$ cat src/rtl/apb_multi_decode_if.sv
// Bus bundle for the APB decoder: one upstream requester port (s_*) and NUM_SLAVES completer ports (m_*).
// The slave modport is the decoder's view; the master modport is the requester plus completers around it.
interface apb_multi_decode_if #(
  parameter int NUM_SLAVES = 4,
  parameter int ADDR_W     = 32,
  parameter int DATA_W     = 32
);
  logic                           s_psel;
  logic                           s_penable;
  logic                           s_pwrite;
  logic [ADDR_W-1:0]              s_paddr;
  logic [DATA_W-1:0]              s_pwdata;
  logic [DATA_W-1:0]              s_prdata;
  logic                           s_pready;
  logic                           s_pslverr;

  logic [NUM_SLAVES-1:0]          m_psel;
  logic                           m_penable;
  logic                           m_pwrite;
  logic [ADDR_W-1:0]              m_paddr;
  logic [DATA_W-1:0]              m_pwdata;
  logic [NUM_SLAVES*DATA_W-1:0]   m_prdata;
  logic [NUM_SLAVES-1:0]          m_pready;
  logic [NUM_SLAVES-1:0]          m_pslverr;

  modport slave (
    input  s_psel, s_penable, s_pwrite, s_paddr, s_pwdata,
    output s_prdata, s_pready, s_pslverr,
    output m_psel, m_penable, m_pwrite, m_paddr, m_pwdata,
    input  m_prdata, m_pready, m_pslverr
  );

  modport master (
    output s_psel, s_penable, s_pwrite, s_paddr, s_pwdata,
    input  s_prdata, s_pready, s_pslverr,
    input  m_psel, m_penable, m_pwrite, m_paddr, m_pwdata,
    output m_prdata, m_pready, m_pslverr
  );
endinterface

$ cat src/rtl/apb_multi_decode.sv
// APB 1-to-N decoder: registers one upstream access, replays it to the decoded completer and
// returns its response; unmapped addresses and wait-state timeouts complete with an error.
module apb_multi_decode #(
  parameter int                          NUM_SLAVES     = 4,
  parameter int                          ADDR_W         = 32,
  parameter int                          DATA_W         = 32,
  parameter logic [NUM_SLAVES*ADDR_W-1:0] BASE_ADDR     = {32'h0000_3000, 32'h0000_2000,
                                                           32'h0000_1000, 32'h0000_0000},
  parameter logic [NUM_SLAVES*ADDR_W-1:0] ADDR_MASK     = {NUM_SLAVES{32'hFFFF_F000}},
  parameter int                          TIMEOUT_CYCLES = 64
) (
  input  logic              clk,
  input  logic              rst,
  apb_multi_decode_if.slave bus,
  output logic [7:0]        err_cnt,
  output logic              timeout_evt
);

  localparam int IDX_W  = (NUM_SLAVES > 1) ? $clog2(NUM_SLAVES) : 1;
  localparam int TCNT_W = (TIMEOUT_CYCLES > 0) ? $clog2(TIMEOUT_CYCLES + 1) : 1;

  typedef enum logic [1:0] {IDLE, SETUP, ACCESS, RESP} state_t;

  state_t              state_q, state_d;
  logic [TCNT_W-1:0]   tcnt_q, tcnt_d, tcnt_inc;
  logic [IDX_W-1:0]    lat_idx, dec_idx;
  logic                lat_hit, dec_hit;
  logic                sel_ready, sel_err;
  logic [DATA_W-1:0]   sel_rdata;
  logic                accept, enter_access, unmapped, done, abort;

  // Address decode of the live upstream address; only consumed on the accepting IDLE cycle.
  // NOTE: every always_comb output gets a default before any branch, so no path can infer a latch.
  always_comb begin : decode
    dec_hit = 1'b0;
    dec_idx = '0;
    for (int i = 0; i < NUM_SLAVES; i++) begin
      if (!dec_hit &&
          ((bus.s_paddr & ADDR_MASK[i*ADDR_W +: ADDR_W]) == BASE_ADDR[i*ADDR_W +: ADDR_W])) begin
        dec_hit = 1'b1;
        dec_idx = IDX_W'(i);
      end
    end
  end

  // Responses of completers other than the latched target never reach the datapath.
  assign sel_ready = bus.m_pready[lat_idx];
  assign sel_err   = bus.m_pslverr[lat_idx];
  assign sel_rdata = bus.m_prdata[lat_idx*DATA_W +: DATA_W];
  assign tcnt_inc  = tcnt_q + TCNT_W'(1);

  always_comb begin : fsm_next
    state_d      = state_q;
    tcnt_d       = tcnt_q;
    accept       = 1'b0;
    enter_access = 1'b0;
    unmapped     = 1'b0;
    done         = 1'b0;
    abort        = 1'b0;
    unique case (state_q)
      IDLE: begin
        if (bus.s_psel && !bus.s_penable) begin
          accept  = 1'b1;
          state_d = SETUP;
        end
      end
      SETUP: begin
        if (lat_hit) begin
          enter_access = 1'b1;
          tcnt_d       = '0;
          state_d      = ACCESS;
        end else begin
          unmapped = 1'b1;
          state_d  = RESP;
        end
      end
      ACCESS: begin
        // A ready arriving on the cycle the count would expire still completes normally.
        if (sel_ready) begin
          done    = 1'b1;
          state_d = RESP;
        end else if ((TIMEOUT_CYCLES > 0) && (tcnt_inc == TCNT_W'(TIMEOUT_CYCLES))) begin
          abort   = 1'b1;
          tcnt_d  = tcnt_inc;
          state_d = RESP;
        end else begin
          tcnt_d = tcnt_inc;
        end
      end
      RESP:    state_d = IDLE;
      default: state_d = IDLE;
    endcase
  end

  // All outputs are registered and computed from the transition being taken on this edge.
  // NOTE: state and output registers use non-blocking assignments so every flop samples pre-edge values.
  always_ff @(posedge clk) begin
    // NOTE: reset clears every control and output flop, including latched address/data, so a
    // mid-transfer reset leaves no stale transfer visible downstream.
    if (rst) begin
      state_q       <= IDLE;
      tcnt_q        <= '0;
      lat_idx       <= '0;
      lat_hit       <= 1'b0;
      bus.s_pready  <= 1'b0;
      bus.s_pslverr <= 1'b0;
      bus.s_prdata  <= '0;
      bus.m_psel    <= '0;
      bus.m_penable <= 1'b0;
      bus.m_pwrite  <= 1'b0;
      bus.m_paddr   <= '0;
      bus.m_pwdata  <= '0;
      err_cnt       <= '0;
      timeout_evt   <= 1'b0;
    end else begin
      state_q      <= state_d;
      tcnt_q       <= tcnt_d;
      timeout_evt  <= abort;
      bus.s_pready <= unmapped | done | abort;

      if (accept) begin
        lat_idx      <= dec_idx;
        lat_hit      <= dec_hit;
        bus.m_paddr  <= bus.s_paddr;
        bus.m_pwrite <= bus.s_pwrite;
        bus.m_pwdata <= bus.s_pwdata;
        bus.m_psel   <= dec_hit ? (NUM_SLAVES'(1) << dec_idx) : '0;
      end

      if (enter_access) begin
        bus.m_penable <= 1'b1;
      end

      if (done || abort) begin
        bus.m_psel    <= '0;
        bus.m_penable <= 1'b0;
      end

      // Read data is only passed up for clean reads; writes and any error return zero.
      if (unmapped || done || abort) begin
        bus.s_pslverr <= !done || sel_err;
        bus.s_prdata  <= (done && !bus.m_pwrite && !sel_err) ? sel_rdata : '0;
      end else if (state_q == RESP) begin
        bus.s_pslverr <= 1'b0;
        bus.s_prdata  <= '0;
      end

      // Only decoder-generated errors are counted; completer pslverr passes through uncounted.
      if ((unmapped || abort) && (err_cnt != 8'hFF)) begin
        err_cnt <= err_cnt + 8'd1;
      end
    end
  end

endmodule

$ cat src/flat_wrapper.sv
// flat-port wrapper written by rule: the top's interface ports become plain ports
module apb_multi_decode_flat 
#(
  parameter int                          NUM_SLAVES     = 4,
  parameter int                          ADDR_W         = 32,
  parameter int                          DATA_W         = 32,
  parameter logic [NUM_SLAVES*ADDR_W-1:0] BASE_ADDR     = {32'h0000_3000, 32'h0000_2000,
                                                           32'h0000_1000, 32'h0000_0000},
  parameter logic [NUM_SLAVES*ADDR_W-1:0] ADDR_MASK     = {NUM_SLAVES{32'hFFFF_F000}},
  parameter int                          TIMEOUT_CYCLES = 64
)
  (clk, rst, err_cnt, timeout_evt, bus_s_psel, bus_s_penable, bus_s_pwrite, bus_s_paddr, bus_s_pwdata, bus_s_prdata, bus_s_pready, bus_s_pslverr, bus_m_psel, bus_m_penable, bus_m_pwrite, bus_m_paddr, bus_m_pwdata, bus_m_prdata, bus_m_pready, bus_m_pslverr);
  apb_multi_decode_if #(.NUM_SLAVES(NUM_SLAVES), .ADDR_W(ADDR_W), .DATA_W(DATA_W)) bus_i ();
  input  logic clk;
  input  logic rst;
  output logic [7:0] err_cnt;
  output logic timeout_evt;
  input wire logic [$bits(bus_i.s_psel)-1:0] bus_s_psel;
  input wire logic [$bits(bus_i.s_penable)-1:0] bus_s_penable;
  input wire logic [$bits(bus_i.s_pwrite)-1:0] bus_s_pwrite;
  input wire logic [$bits(bus_i.s_paddr)-1:0] bus_s_paddr;
  input wire logic [$bits(bus_i.s_pwdata)-1:0] bus_s_pwdata;
  output wire logic [$bits(bus_i.s_prdata)-1:0] bus_s_prdata;
  output wire logic [$bits(bus_i.s_pready)-1:0] bus_s_pready;
  output wire logic [$bits(bus_i.s_pslverr)-1:0] bus_s_pslverr;
  output wire logic [$bits(bus_i.m_psel)-1:0] bus_m_psel;
  output wire logic [$bits(bus_i.m_penable)-1:0] bus_m_penable;
  output wire logic [$bits(bus_i.m_pwrite)-1:0] bus_m_pwrite;
  output wire logic [$bits(bus_i.m_paddr)-1:0] bus_m_paddr;
  output wire logic [$bits(bus_i.m_pwdata)-1:0] bus_m_pwdata;
  input wire logic [$bits(bus_i.m_prdata)-1:0] bus_m_prdata;
  input wire logic [$bits(bus_i.m_pready)-1:0] bus_m_pready;
  input wire logic [$bits(bus_i.m_pslverr)-1:0] bus_m_pslverr;
  assign bus_i.s_psel = bus_s_psel;
  assign bus_i.s_penable = bus_s_penable;
  assign bus_i.s_pwrite = bus_s_pwrite;
  assign bus_i.s_paddr = bus_s_paddr;
  assign bus_i.s_pwdata = bus_s_pwdata;
  assign bus_s_prdata = bus_i.s_prdata;
  assign bus_s_pready = bus_i.s_pready;
  assign bus_s_pslverr = bus_i.s_pslverr;
  assign bus_m_psel = bus_i.m_psel;
  assign bus_m_penable = bus_i.m_penable;
  assign bus_m_pwrite = bus_i.m_pwrite;
  assign bus_m_paddr = bus_i.m_paddr;
  assign bus_m_pwdata = bus_i.m_pwdata;
  assign bus_i.m_prdata = bus_m_prdata;
  assign bus_i.m_pready = bus_m_pready;
  assign bus_i.m_pslverr = bus_m_pslverr;
  apb_multi_decode #(.NUM_SLAVES(NUM_SLAVES), .ADDR_W(ADDR_W), .DATA_W(DATA_W), .BASE_ADDR(BASE_ADDR), .ADDR_MASK(ADDR_MASK), .TIMEOUT_CYCLES(TIMEOUT_CYCLES)) u_core (.clk(clk), .rst(rst), .bus(bus_i), .err_cnt(err_cnt), .timeout_evt(timeout_evt));
endmodule
$ cat config.mk
export PLATFORM = asap7
export DESIGN_NAME = apb_multi_decode_flat
export DESIGN_NICKNAME = d
export VERILOG_FILES = /design/src/rtl/apb_multi_decode_if.sv /design/src/rtl/apb_multi_decode.sv /design/src/flat_wrapper.sv
export SDC_FILE = /design/constraint.sdc
export NUM_CORES = 1
export LEC_CHECK = 0
export BUFFER_PORTS_ARGS = -buffer_cell BUFx2_ASAP7_75t_R
export CORE_ASPECT_RATIO = 0.75
export CORE_MARGIN = 1.5
export CORE_UTILIZATION = 50
export CORNER = TC
export CTS_CLUSTER_DIAMETER = 8
export CTS_CLUSTER_SIZE = 28
export DETAILED_ROUTE_END_ITERATION = 6
export HOLD_SLACK_MARGIN = 10.0
export PLACE_DENSITY_LB_ADDON = 0.3
export SLEW_MARGIN = 15
export SYNTH_ARGS = -nofsm -noshare
export SYNTH_HDL_FRONTEND = slang
export SYNTH_SLANG_ARGS = --single-unit
$ cat constraint.sdc
# times in ps, capacitances in fF
create_clock -name clk -period 320 [get_ports clk]
set_clock_uncertainty 10 [all_clocks]
set_input_delay 16 -clock clk [delete_from_list [all_inputs] [get_ports clk]]
set_output_delay 16 -clock clk [all_outputs]
set_load 1 [all_outputs]
==> metrics list, run 1 <==
- Std-Cell Rows: 43
- Post-route non-filler standard cell count: 1725
* Worst path bufs/invs: 2
- Clock tree synthesis found a total of 125 sinks.
* Areal power density over the cells: 9110 nW/µm²
- Violated checks: setup timing
* Remaining number of nets flagged by the antenna check after routing: 0
- Storage cell area: 36.5 µm²
- Detail Placement HPWL: 1.95 mm
- The tree is rooted in a BUFx4.
- After the first detailed-routing iteration, the DRC count stood at 247.
- For this run, design rule violations remaining after detail routing come to 0.
* Effective utilization at floorplan: 51.7%
- CP top delay family: compound AO/OA/AOI/OAI gates
- During I/O placement, the number of pins put on the boundary was 318.
- STA classifies the critical path startpoint as a flip-flop.
- In the finished design, the share of the clock period the worst path needs comes to 105%.
- TritonCTS built the clock tree.
* DRT Wirelength: 3.84 mm
- Averaged over all synthesized cells, the footprint is 0.117 µm².
- Routed via count: 11300
* Setup ws final: -15.9 ps
- Data on the critical path arrives at its endpoint at 392 ps.
* Post-Layout Inst Area: 161 µm²
* Sequence of cells on the critical path: BUFx6f, OA211x2, BUFx2, AO21x1, OAI22x1
- Hold_sp: bus_m_prdata[21]
- Fraction of layout instances using a drive strength above 1: 67.8%
- Post-synthesis register bit count: 125
- Clock Latency Late Sink: 84 ps
* Net count reported at finish: 1832
* Dpl cell area: 119 µm²
- Setup-failing EPs final: 11
* Cell area after synthesis: 95.6 µm²
* Number of levels in the clock H-tree: 4
- Die footprint: 284 µm²
- The first global-routing pass estimated 4.49 mm of wire.
* First-pass detailed-route iteration total: 4
* Worst setup path class: reg -> reg
* Maxcap violations: 0
- Number of fill cells: 658
* Mapped Cells: 817
* Actual transition at the worst max-transition pin: 188 ps
- Die outline height: 15.0 µm
- Reg-to-reg startpoint: u_core.lat_idx[0]
- The largest single stage delay on the critical path is 89 ps.
- Of the synthesized area, sequential elements account for 38.1%.
- Hold EP: u_core.bus.s_prdata[21]
- Register clock-pin slew on the reported worst setup and hold paths: 14 ps
* Static power due to leakage: 160 nW
- STA classifies the critical path endpoint as a flip-flop.
- The worst pin sits at a relative slew slack of 41.3%.
- Total number of yosys warnings: 1
- Routability-driven placement finished with a final weighted congestion of 0.586.
- Number of max-slew violations in the final report: 0
- The worst-case IR drop observed on VDD is 0.00875 V.
- Die W: 19.0 µm
- For flop-to-flop paths, the worst setup slack is -16 ps.
* CP Data Required Time: 377 ps
* Minimum clock period after layout: 336 ps
* Maximum number of pins on one net before global-route repair: 81
* Maximum buffer depth of the clock tree: 2
- During placement, the flow inserted port buffers numbering 317.
- The area growth from synthesis to layout is 68.5%.
* Min-Delay Path Depth: 7
* Total area of multi-input combinational cells: 45.7 µm²
- Reg2reg path depth: 5
- Routed via count divided by cell count: 6.58
* Highest achievable clock rate: 2980 MHz
* Run status: complete, but fails checks
- The via count of the first global-routing pass was 9208.
- The netlist uses 32 different library cells.
* Worst min-delay path class: in -> reg
- Top fanout value on the critical path: 80
- Library cell contributing the largest single delay on the critical path: DFFHQNx3
- Leaving out fill and tap cells, the most frequent cells in the layout are BUFx2 (818), INVx1 (191), DFFHQNx1 (124).
* Placed cells: 1189
- Most common library cell in the layout ignoring fill and taps: BUFx2
- Final Hold Fails: 0
- Global routing used 12.1% of the available tracks.
- The repair_antennas step left the layout with diodes totalling 0.
- Counting the buffers created by CTS gives 17.
* Global route overflow: 0
- Mean routed wirelength per cell: 2.23 µm
* Number of nets in the synthesized netlist: 1022
- The core region is 185 µm².
- Summing internal, switching and leakage power gives 1.47 mW.
* Capture point of the worst reg-to-reg path: u_core.bus.s_prdata[26]
## stage by stage
stage / util, % / TNS (ps) / worst slack (ps) / hold slack (ps)
4_1_cts: 76.8 / 0 / 9.90 / -23.7
3_5_place_dp: 64.3 / 0 / 15.8 / 37.8
6_report: 87.1 / -73.1 / -15.9 / 11.3
3_3_place_gp: 64.3 / 0 / 20.6 / 37.8
2_1_floorplan: - / 0 / 22.9 / 18.8
5_1_grt: 87.1 / -70.4 / -4.87 / 10.4
## state kept, by name, summed over array words and instances, names as in the netlist
name,flops
u_core.bus.m_paddr,32
u_core.bus.m_penable,1
u_core.bus.m_psel,4
u_core.bus.m_pwdata,32
u_core.bus.m_pwrite,1
u_core.bus.s_prdata,32
u_core.bus.s_pready,1
u_core.bus.s_pslverr,1
u_core.err_cnt,8
u_core.lat_hit,1
u_core.lat_idx,2
u_core.state_q,2
u_core.tcnt_q,7
u_core.timeout_evt,1
## power breakdown
part           switching [mW]  internal, mW
Sequential             0.0162         0.529
Combinational           0.184         0.233
Clock                   0.213         0.292
## synth_stat cells
cell	count	area (µm²)
INVx1	192	8.40
DFFHQNx1	125	36.5
OA211x2	105	12.2
NAND2x1	79	6.91
OR2x2	64	5.60
BUFx2	50	3.65
OA21x2	43	4.39
AO21x1	39	3.41
OAI22x1	34	4.96
OR3x1	11	0.962
NOR2x1	10	0.875
OR4x1	9	0.919
AND3x1	7	0.612
OAI21x1	7	0.816
AND2x2	6	0.525
AOI21x1	5	0.583
OR5x1	5	0.583
BUFx12f	3	0.787
BUFx3	3	0.262
AND4x1	2	0.204
AO221x1	2	0.292
INVx2	2	0.117
NOR3x1	2	0.321
OA22x2	2	0.292
XNOR2x2	2	0.321
XOR2x2	2	0.321
AND3x2	1	0.102
AO22x1	1	0.131
AOI22x1	1	0.146
BUFx6f	1	0.146
INVx6	1	0.117
NAND2x2	1	0.146
## worst register-to-register path, stage delays in order (launching register included)
cell	delay, ps
DFFHQNx3	89
BUFx6f	51
OA211x2	105
BUFx2	21
AO21x1	26
OAI22x1	18
## what timing repair did
action,in CTS,in global routing
resized for setup,0,2
hold buffers,247,254
setup buffers,0,4
endpoints found under the hold margin,114,45
endpoints found under the setup margin,0,30
## layer usage
layer / wire [µm] / track usage [%] / vias to the layer above / share of wire [%]
M7: 0 / 0 / - / 0
M6: 0 / 0 / 0 / 0
M5: 321 / 6.82 / 4 / 8.4
M4: 419 / 4.51 / 288 / 11
M3: 2020 / 24.0 / 1061 / 52
M2: 1080 / 24.0 / 5716 / 28
M1: - / - / 4273 / -
## logic make-up (layout without fill, tap and decap cells)
group | Yosys count | count (layout) | share of synthesized area, %
buf+inv | 252 | 1074 | 14.1
compound gates | 239 | 239 | 28.5
simple gates | 197 | 197 | 18.6
flops | 125 | 125 | 38.1
xor+xnor | 4 | 4 | 0.671
## cell type report
class | count | share of cell area, %
Inverter | 195 | 5.37
Multi-Input combinational cell | 440 | 28.4
Clock buffer | 20 | 2.62
Timing Repair Buffer | 848 | 38.8
Sequential cell | 125 | 22.6
Tap cell | 86 | 1.56
Clock inverter | 11 | 0.607
## how the worst max path moves through the flow
stage                      startpoint                 endpoint  slack, ps  cells past startpoint
floorplan           u_core.lat_idx[0]   u_core.bus.s_prdata[0]         23                      7
global placement     u_core.tcnt_q[4]  u_core.bus.s_prdata[10]         21                      7
detailed placement   u_core.tcnt_q[4]  u_core.bus.s_prdata[22]         16                      7
CTS                 u_core.lat_idx[0]         u_core.tcnt_q[5]         10                      9
global route        u_core.lat_idx[0]  u_core.bus.s_prdata[26]         -5                      5
finish              u_core.lat_idx[0]  u_core.bus.s_prdata[26]        -16                      5
No activity file was read; power rests on OpenSTA's default activity.
==> inputs of run 2 (changes only) <==
--- a/config.mk
+++ b/config.mk
@@ -10,3 +10,3 @@
 export CORE_MARGIN = 1.5
-export CORE_UTILIZATION = 50
+export CORE_UTILIZATION = 30
 export CORNER = TC
--- a/constraint.sdc
+++ b/constraint.sdc
@@ -5,2 +5,2 @@
 set_output_delay 16 -clock clk [all_outputs]
-set_load 1 [all_outputs]
+set_load 5 [all_outputs]
==> run 2 against run 1 <==
  * The flow finishes with violations (hold timing, setup timing)
  * Sequential power is essentially flat
  * Cell count grew 4.2%
  * Utilization shrank 34 points
  * Combinational power grew 14%
  * Die area grew 53%
  * Global-route usage shrank 4.0 points
  * Critical path depth grew 2
  * Routed wire length shrank 6.9%
  * Non-clock buffer count grew 45
  * Flip-flop and latch count is the same
  * Critical endpoint is now u_core.bus.s_prdata[3]
==> metrics list, run 2 (synthesized netlist as in run 1, its figures left out) <==
- Global routing consumed, over all layers together, 8.10% of the routing resources.
- Maximum buffer depth of the clock tree: 2
- Final-layout worst hold slack: -1.81 ps
- The worst hold path belongs to the class in -> reg.
- Largest voltage drop on the vdd net: 0.00346 V
* Most common library cell in the layout ignoring fill and taps: BUFx2
- In the post-route analysis, the smallest setup slack over all paths is -14.4 ps.
* Clock net sink count: 125
- The routed design uses 1.79 mm of M3 wire.
* Routability cong.: 0.537
- After detailed routing, the M4 layer carries 275 µm of wire.
- Of the cells placed in the final design, the portion with a size suffix greater than 1 is 68.7%.
- Largest registers in the final layout: u_core.bus.m_paddr: 32 flops, u_core.bus.m_pwdata: 32 flops, u_core.bus.s_prdata: 32 flops
- The first global-routing pass estimated 4.51 mm of wire.
* Mean routed wirelength per cell: 1.99 µm
- Arrival time of data at the critical path endpoint: 398 ps
- Effective utilization at floorplan: 30.7%
- For this run, the number of standard cells in the final layout without fillers is 1797.
- Die footprint: 436 µm²
- In the final routing, the length of wire on M2 measures 1.13 mm.
- Layout Utilization: 53.4%
* Routed via count divided by cell count: 6.16
- Detailed placement finished with a half-perimeter wire length of 2.19 mm.
- Commonest cells after routing, fill and taps aside: BUFx2 (871), INVx1 (191), DFFHQNx1 (124)
* Number of port buffers: 317
* Highest achievable clock rate: 2990 MHz
* Setup slack after placement: 20.3 ps
* Critical Path Max Stage Delay: 80 ps
- Fill cells in the final layout number 1429.
* CTS tree: built
- Dpl cell area: 119 µm²
* Minimum clock period after layout: 334 ps
- Setup repair after global routing could not meet its margin everywhere.
- For this block, the via count after detailed routing is 11100.
* Remaining number of nets flagged by the antenna check after routing: 0
* Maxcap violations: 0
- Of all nets on the critical path, the largest fanout is 114.
- STA puts the critical path data required time at 384 ps.
- Global route overflow: 0
- Final Hold Fails: 3
- During I/O placement, the number of pins put on the boundary was 318.
* Worst setup path class: reg -> reg
* CTS root buffer: BUFx4
- The net count of the finished layout is 1877.
- Std-Cell Rows: 56
- Clock Latency Late Sink: 86 ps
- Of the available clock period, the critical path in the final layout requires 104%.
- Sequence of cells on the critical path: BUFx3, BUFx12f, NAND2x1, BUFx2, OA21x2, AO21x1, OAI22x1
- CP top delay family: buffers and inverters
- Setup violations remaining at the end of the flow were counted as 15.
- The slowest stage of the critical path belongs to the cell DFFHQNx3.
- After clock tree synthesis, the clock-pin slew on the worst setup and hold paths is 15 ps.
- After detailed routing, the total wire length is 3.58 mm.
* Static power due to leakage: 164 nW
- Slew margin rel.: 37.7%
- Number of max-slew violations in the final report: 0
- Together, buffers and inverters on the worst path number 3.
* First-pass detailed-route iteration total: 4
- After detailed routing, the number of remaining DRC violations is 0.
- In this run the number of H-tree levels came out at 4.
* Count of routing violations after the opening detailed-route iteration: 263
- Once layout is done, the placed cells without fillers occupy 166 µm².
- Die outline height: 18.5 µm
- Including well taps, the total number of placed cells is 1211.
- The final reports fail on hold timing, setup timing.
* Post-synthesis to final-layout area growth: 73.8%
- Power spread over the standard cell area amounts to 9580 nW/µm².
- Clock tree synthesis inserted a total of 17 buffers.
* Actual transition at the worst max-transition pin: 199 ps
- Entering global routing, the biggest net connects 115 pins.
- Kind of start point of the critical path: flip-flop
- The via count of the first global-routing pass was 8976.
- The worst setup path is captured at a flip-flop.
- The total area inside the core boundary comes to 311 µm².
* Run status: complete, but fails checks
- The die is 23.6 µm wide.
- 0 antenna diodes ended up in the layout.
run 2: cell types whose count changed in the layout (fill, tap and decap cells not counted):
cell,change
BUFx10,+2
INVx6,-2
BUFx2,+53
BUFx24,+2
INVx3,-2
INVx5,-2
BUFx4f,+1
BUFx6f,-1
BUFx12f,+1
BUFx3,-6
run 2: what timing repair did:
item                                    4_1_cts  5_1_grt
hold endpoints to repair                    115       40
resized for setup                             0        3
setup buffers                                 0        3
endpoints found under the setup margin        0       17
hold buffers                                250      301
run 2: area by class of cell:
cell class / instances / area (µm²) / share of cell area, %
timing repair buffer: 893 / 66.0 / 39.7
multi-input combinational: 440 / 45.7 / 27.5
sequential: 125 / 36.5 / 22.0
inverter: 195 / 8.65 / 5.21
clock buffer: 27 / 5.63 / 3.39
tap: 112 / 3.27 / 1.97
clock inverter: 5 / 0.394 / 0.237
run 2: final timing paths:
check / to / cells after the start / slack [ps] / start
hold / removal: u_core.bus.s_prdata[25] / 6 / -2 / bus_m_prdata[121]
setup / recovery: u_core.bus.s_prdata[3] / 7 / -14 / u_core.lat_idx[0]
setup reg to reg: u_core.bus.s_prdata[3] / 7 / -14 / u_core.lat_idx[0]
hold reg to reg: u_core.bus.s_prdata[16] / 1 / 42 / u_core.bus.s_prdata[16]
run 2: power breakdown:
| group | leakage (nW) | total (mW) | internal, mW | switching (mW) |
|---|---|---|---|---|
| sequential | 27.8 | 0.543 | 0.529 | 0.0137 |
| clock | 8.88 | 0.572 | 0.372 | 0.200 |
| combinational | 128 | 0.477 | 0.244 | 0.232 |
| total | 164 | 1.59 | 1.14 | 0.446 |
run 2: routing by layer:
layer / track usage (%) / vias to the layer above
M2: 15.9 / 5607
M3: 15.5 / 754
M1: - / 4364
M5: 5.81 / 4
M7: 0 / -
M4: 2.71 / 334
M6: 0 / 0
run 2: per-stage QoR:
stage | power, mW | TNS (ps)
2_1_floorplan | 0.811 | 0
4_1_cts | 1.53 | 0
6_report | 1.59 | -124
3_3_place_gp | 0.911 | 0
5_1_grt | 1.64 | -9.97
3_5_place_dp | 0.912 | 0
run 2: worst register-to-register path, stage by stage, from the launching register on:
cell      delay, ps
DFFHQNx3         80
BUFx3            30
BUFx12f          28
NAND2x1          95
BUFx2            27
OA21x2           21
AO21x1           22
OAI22x1          12
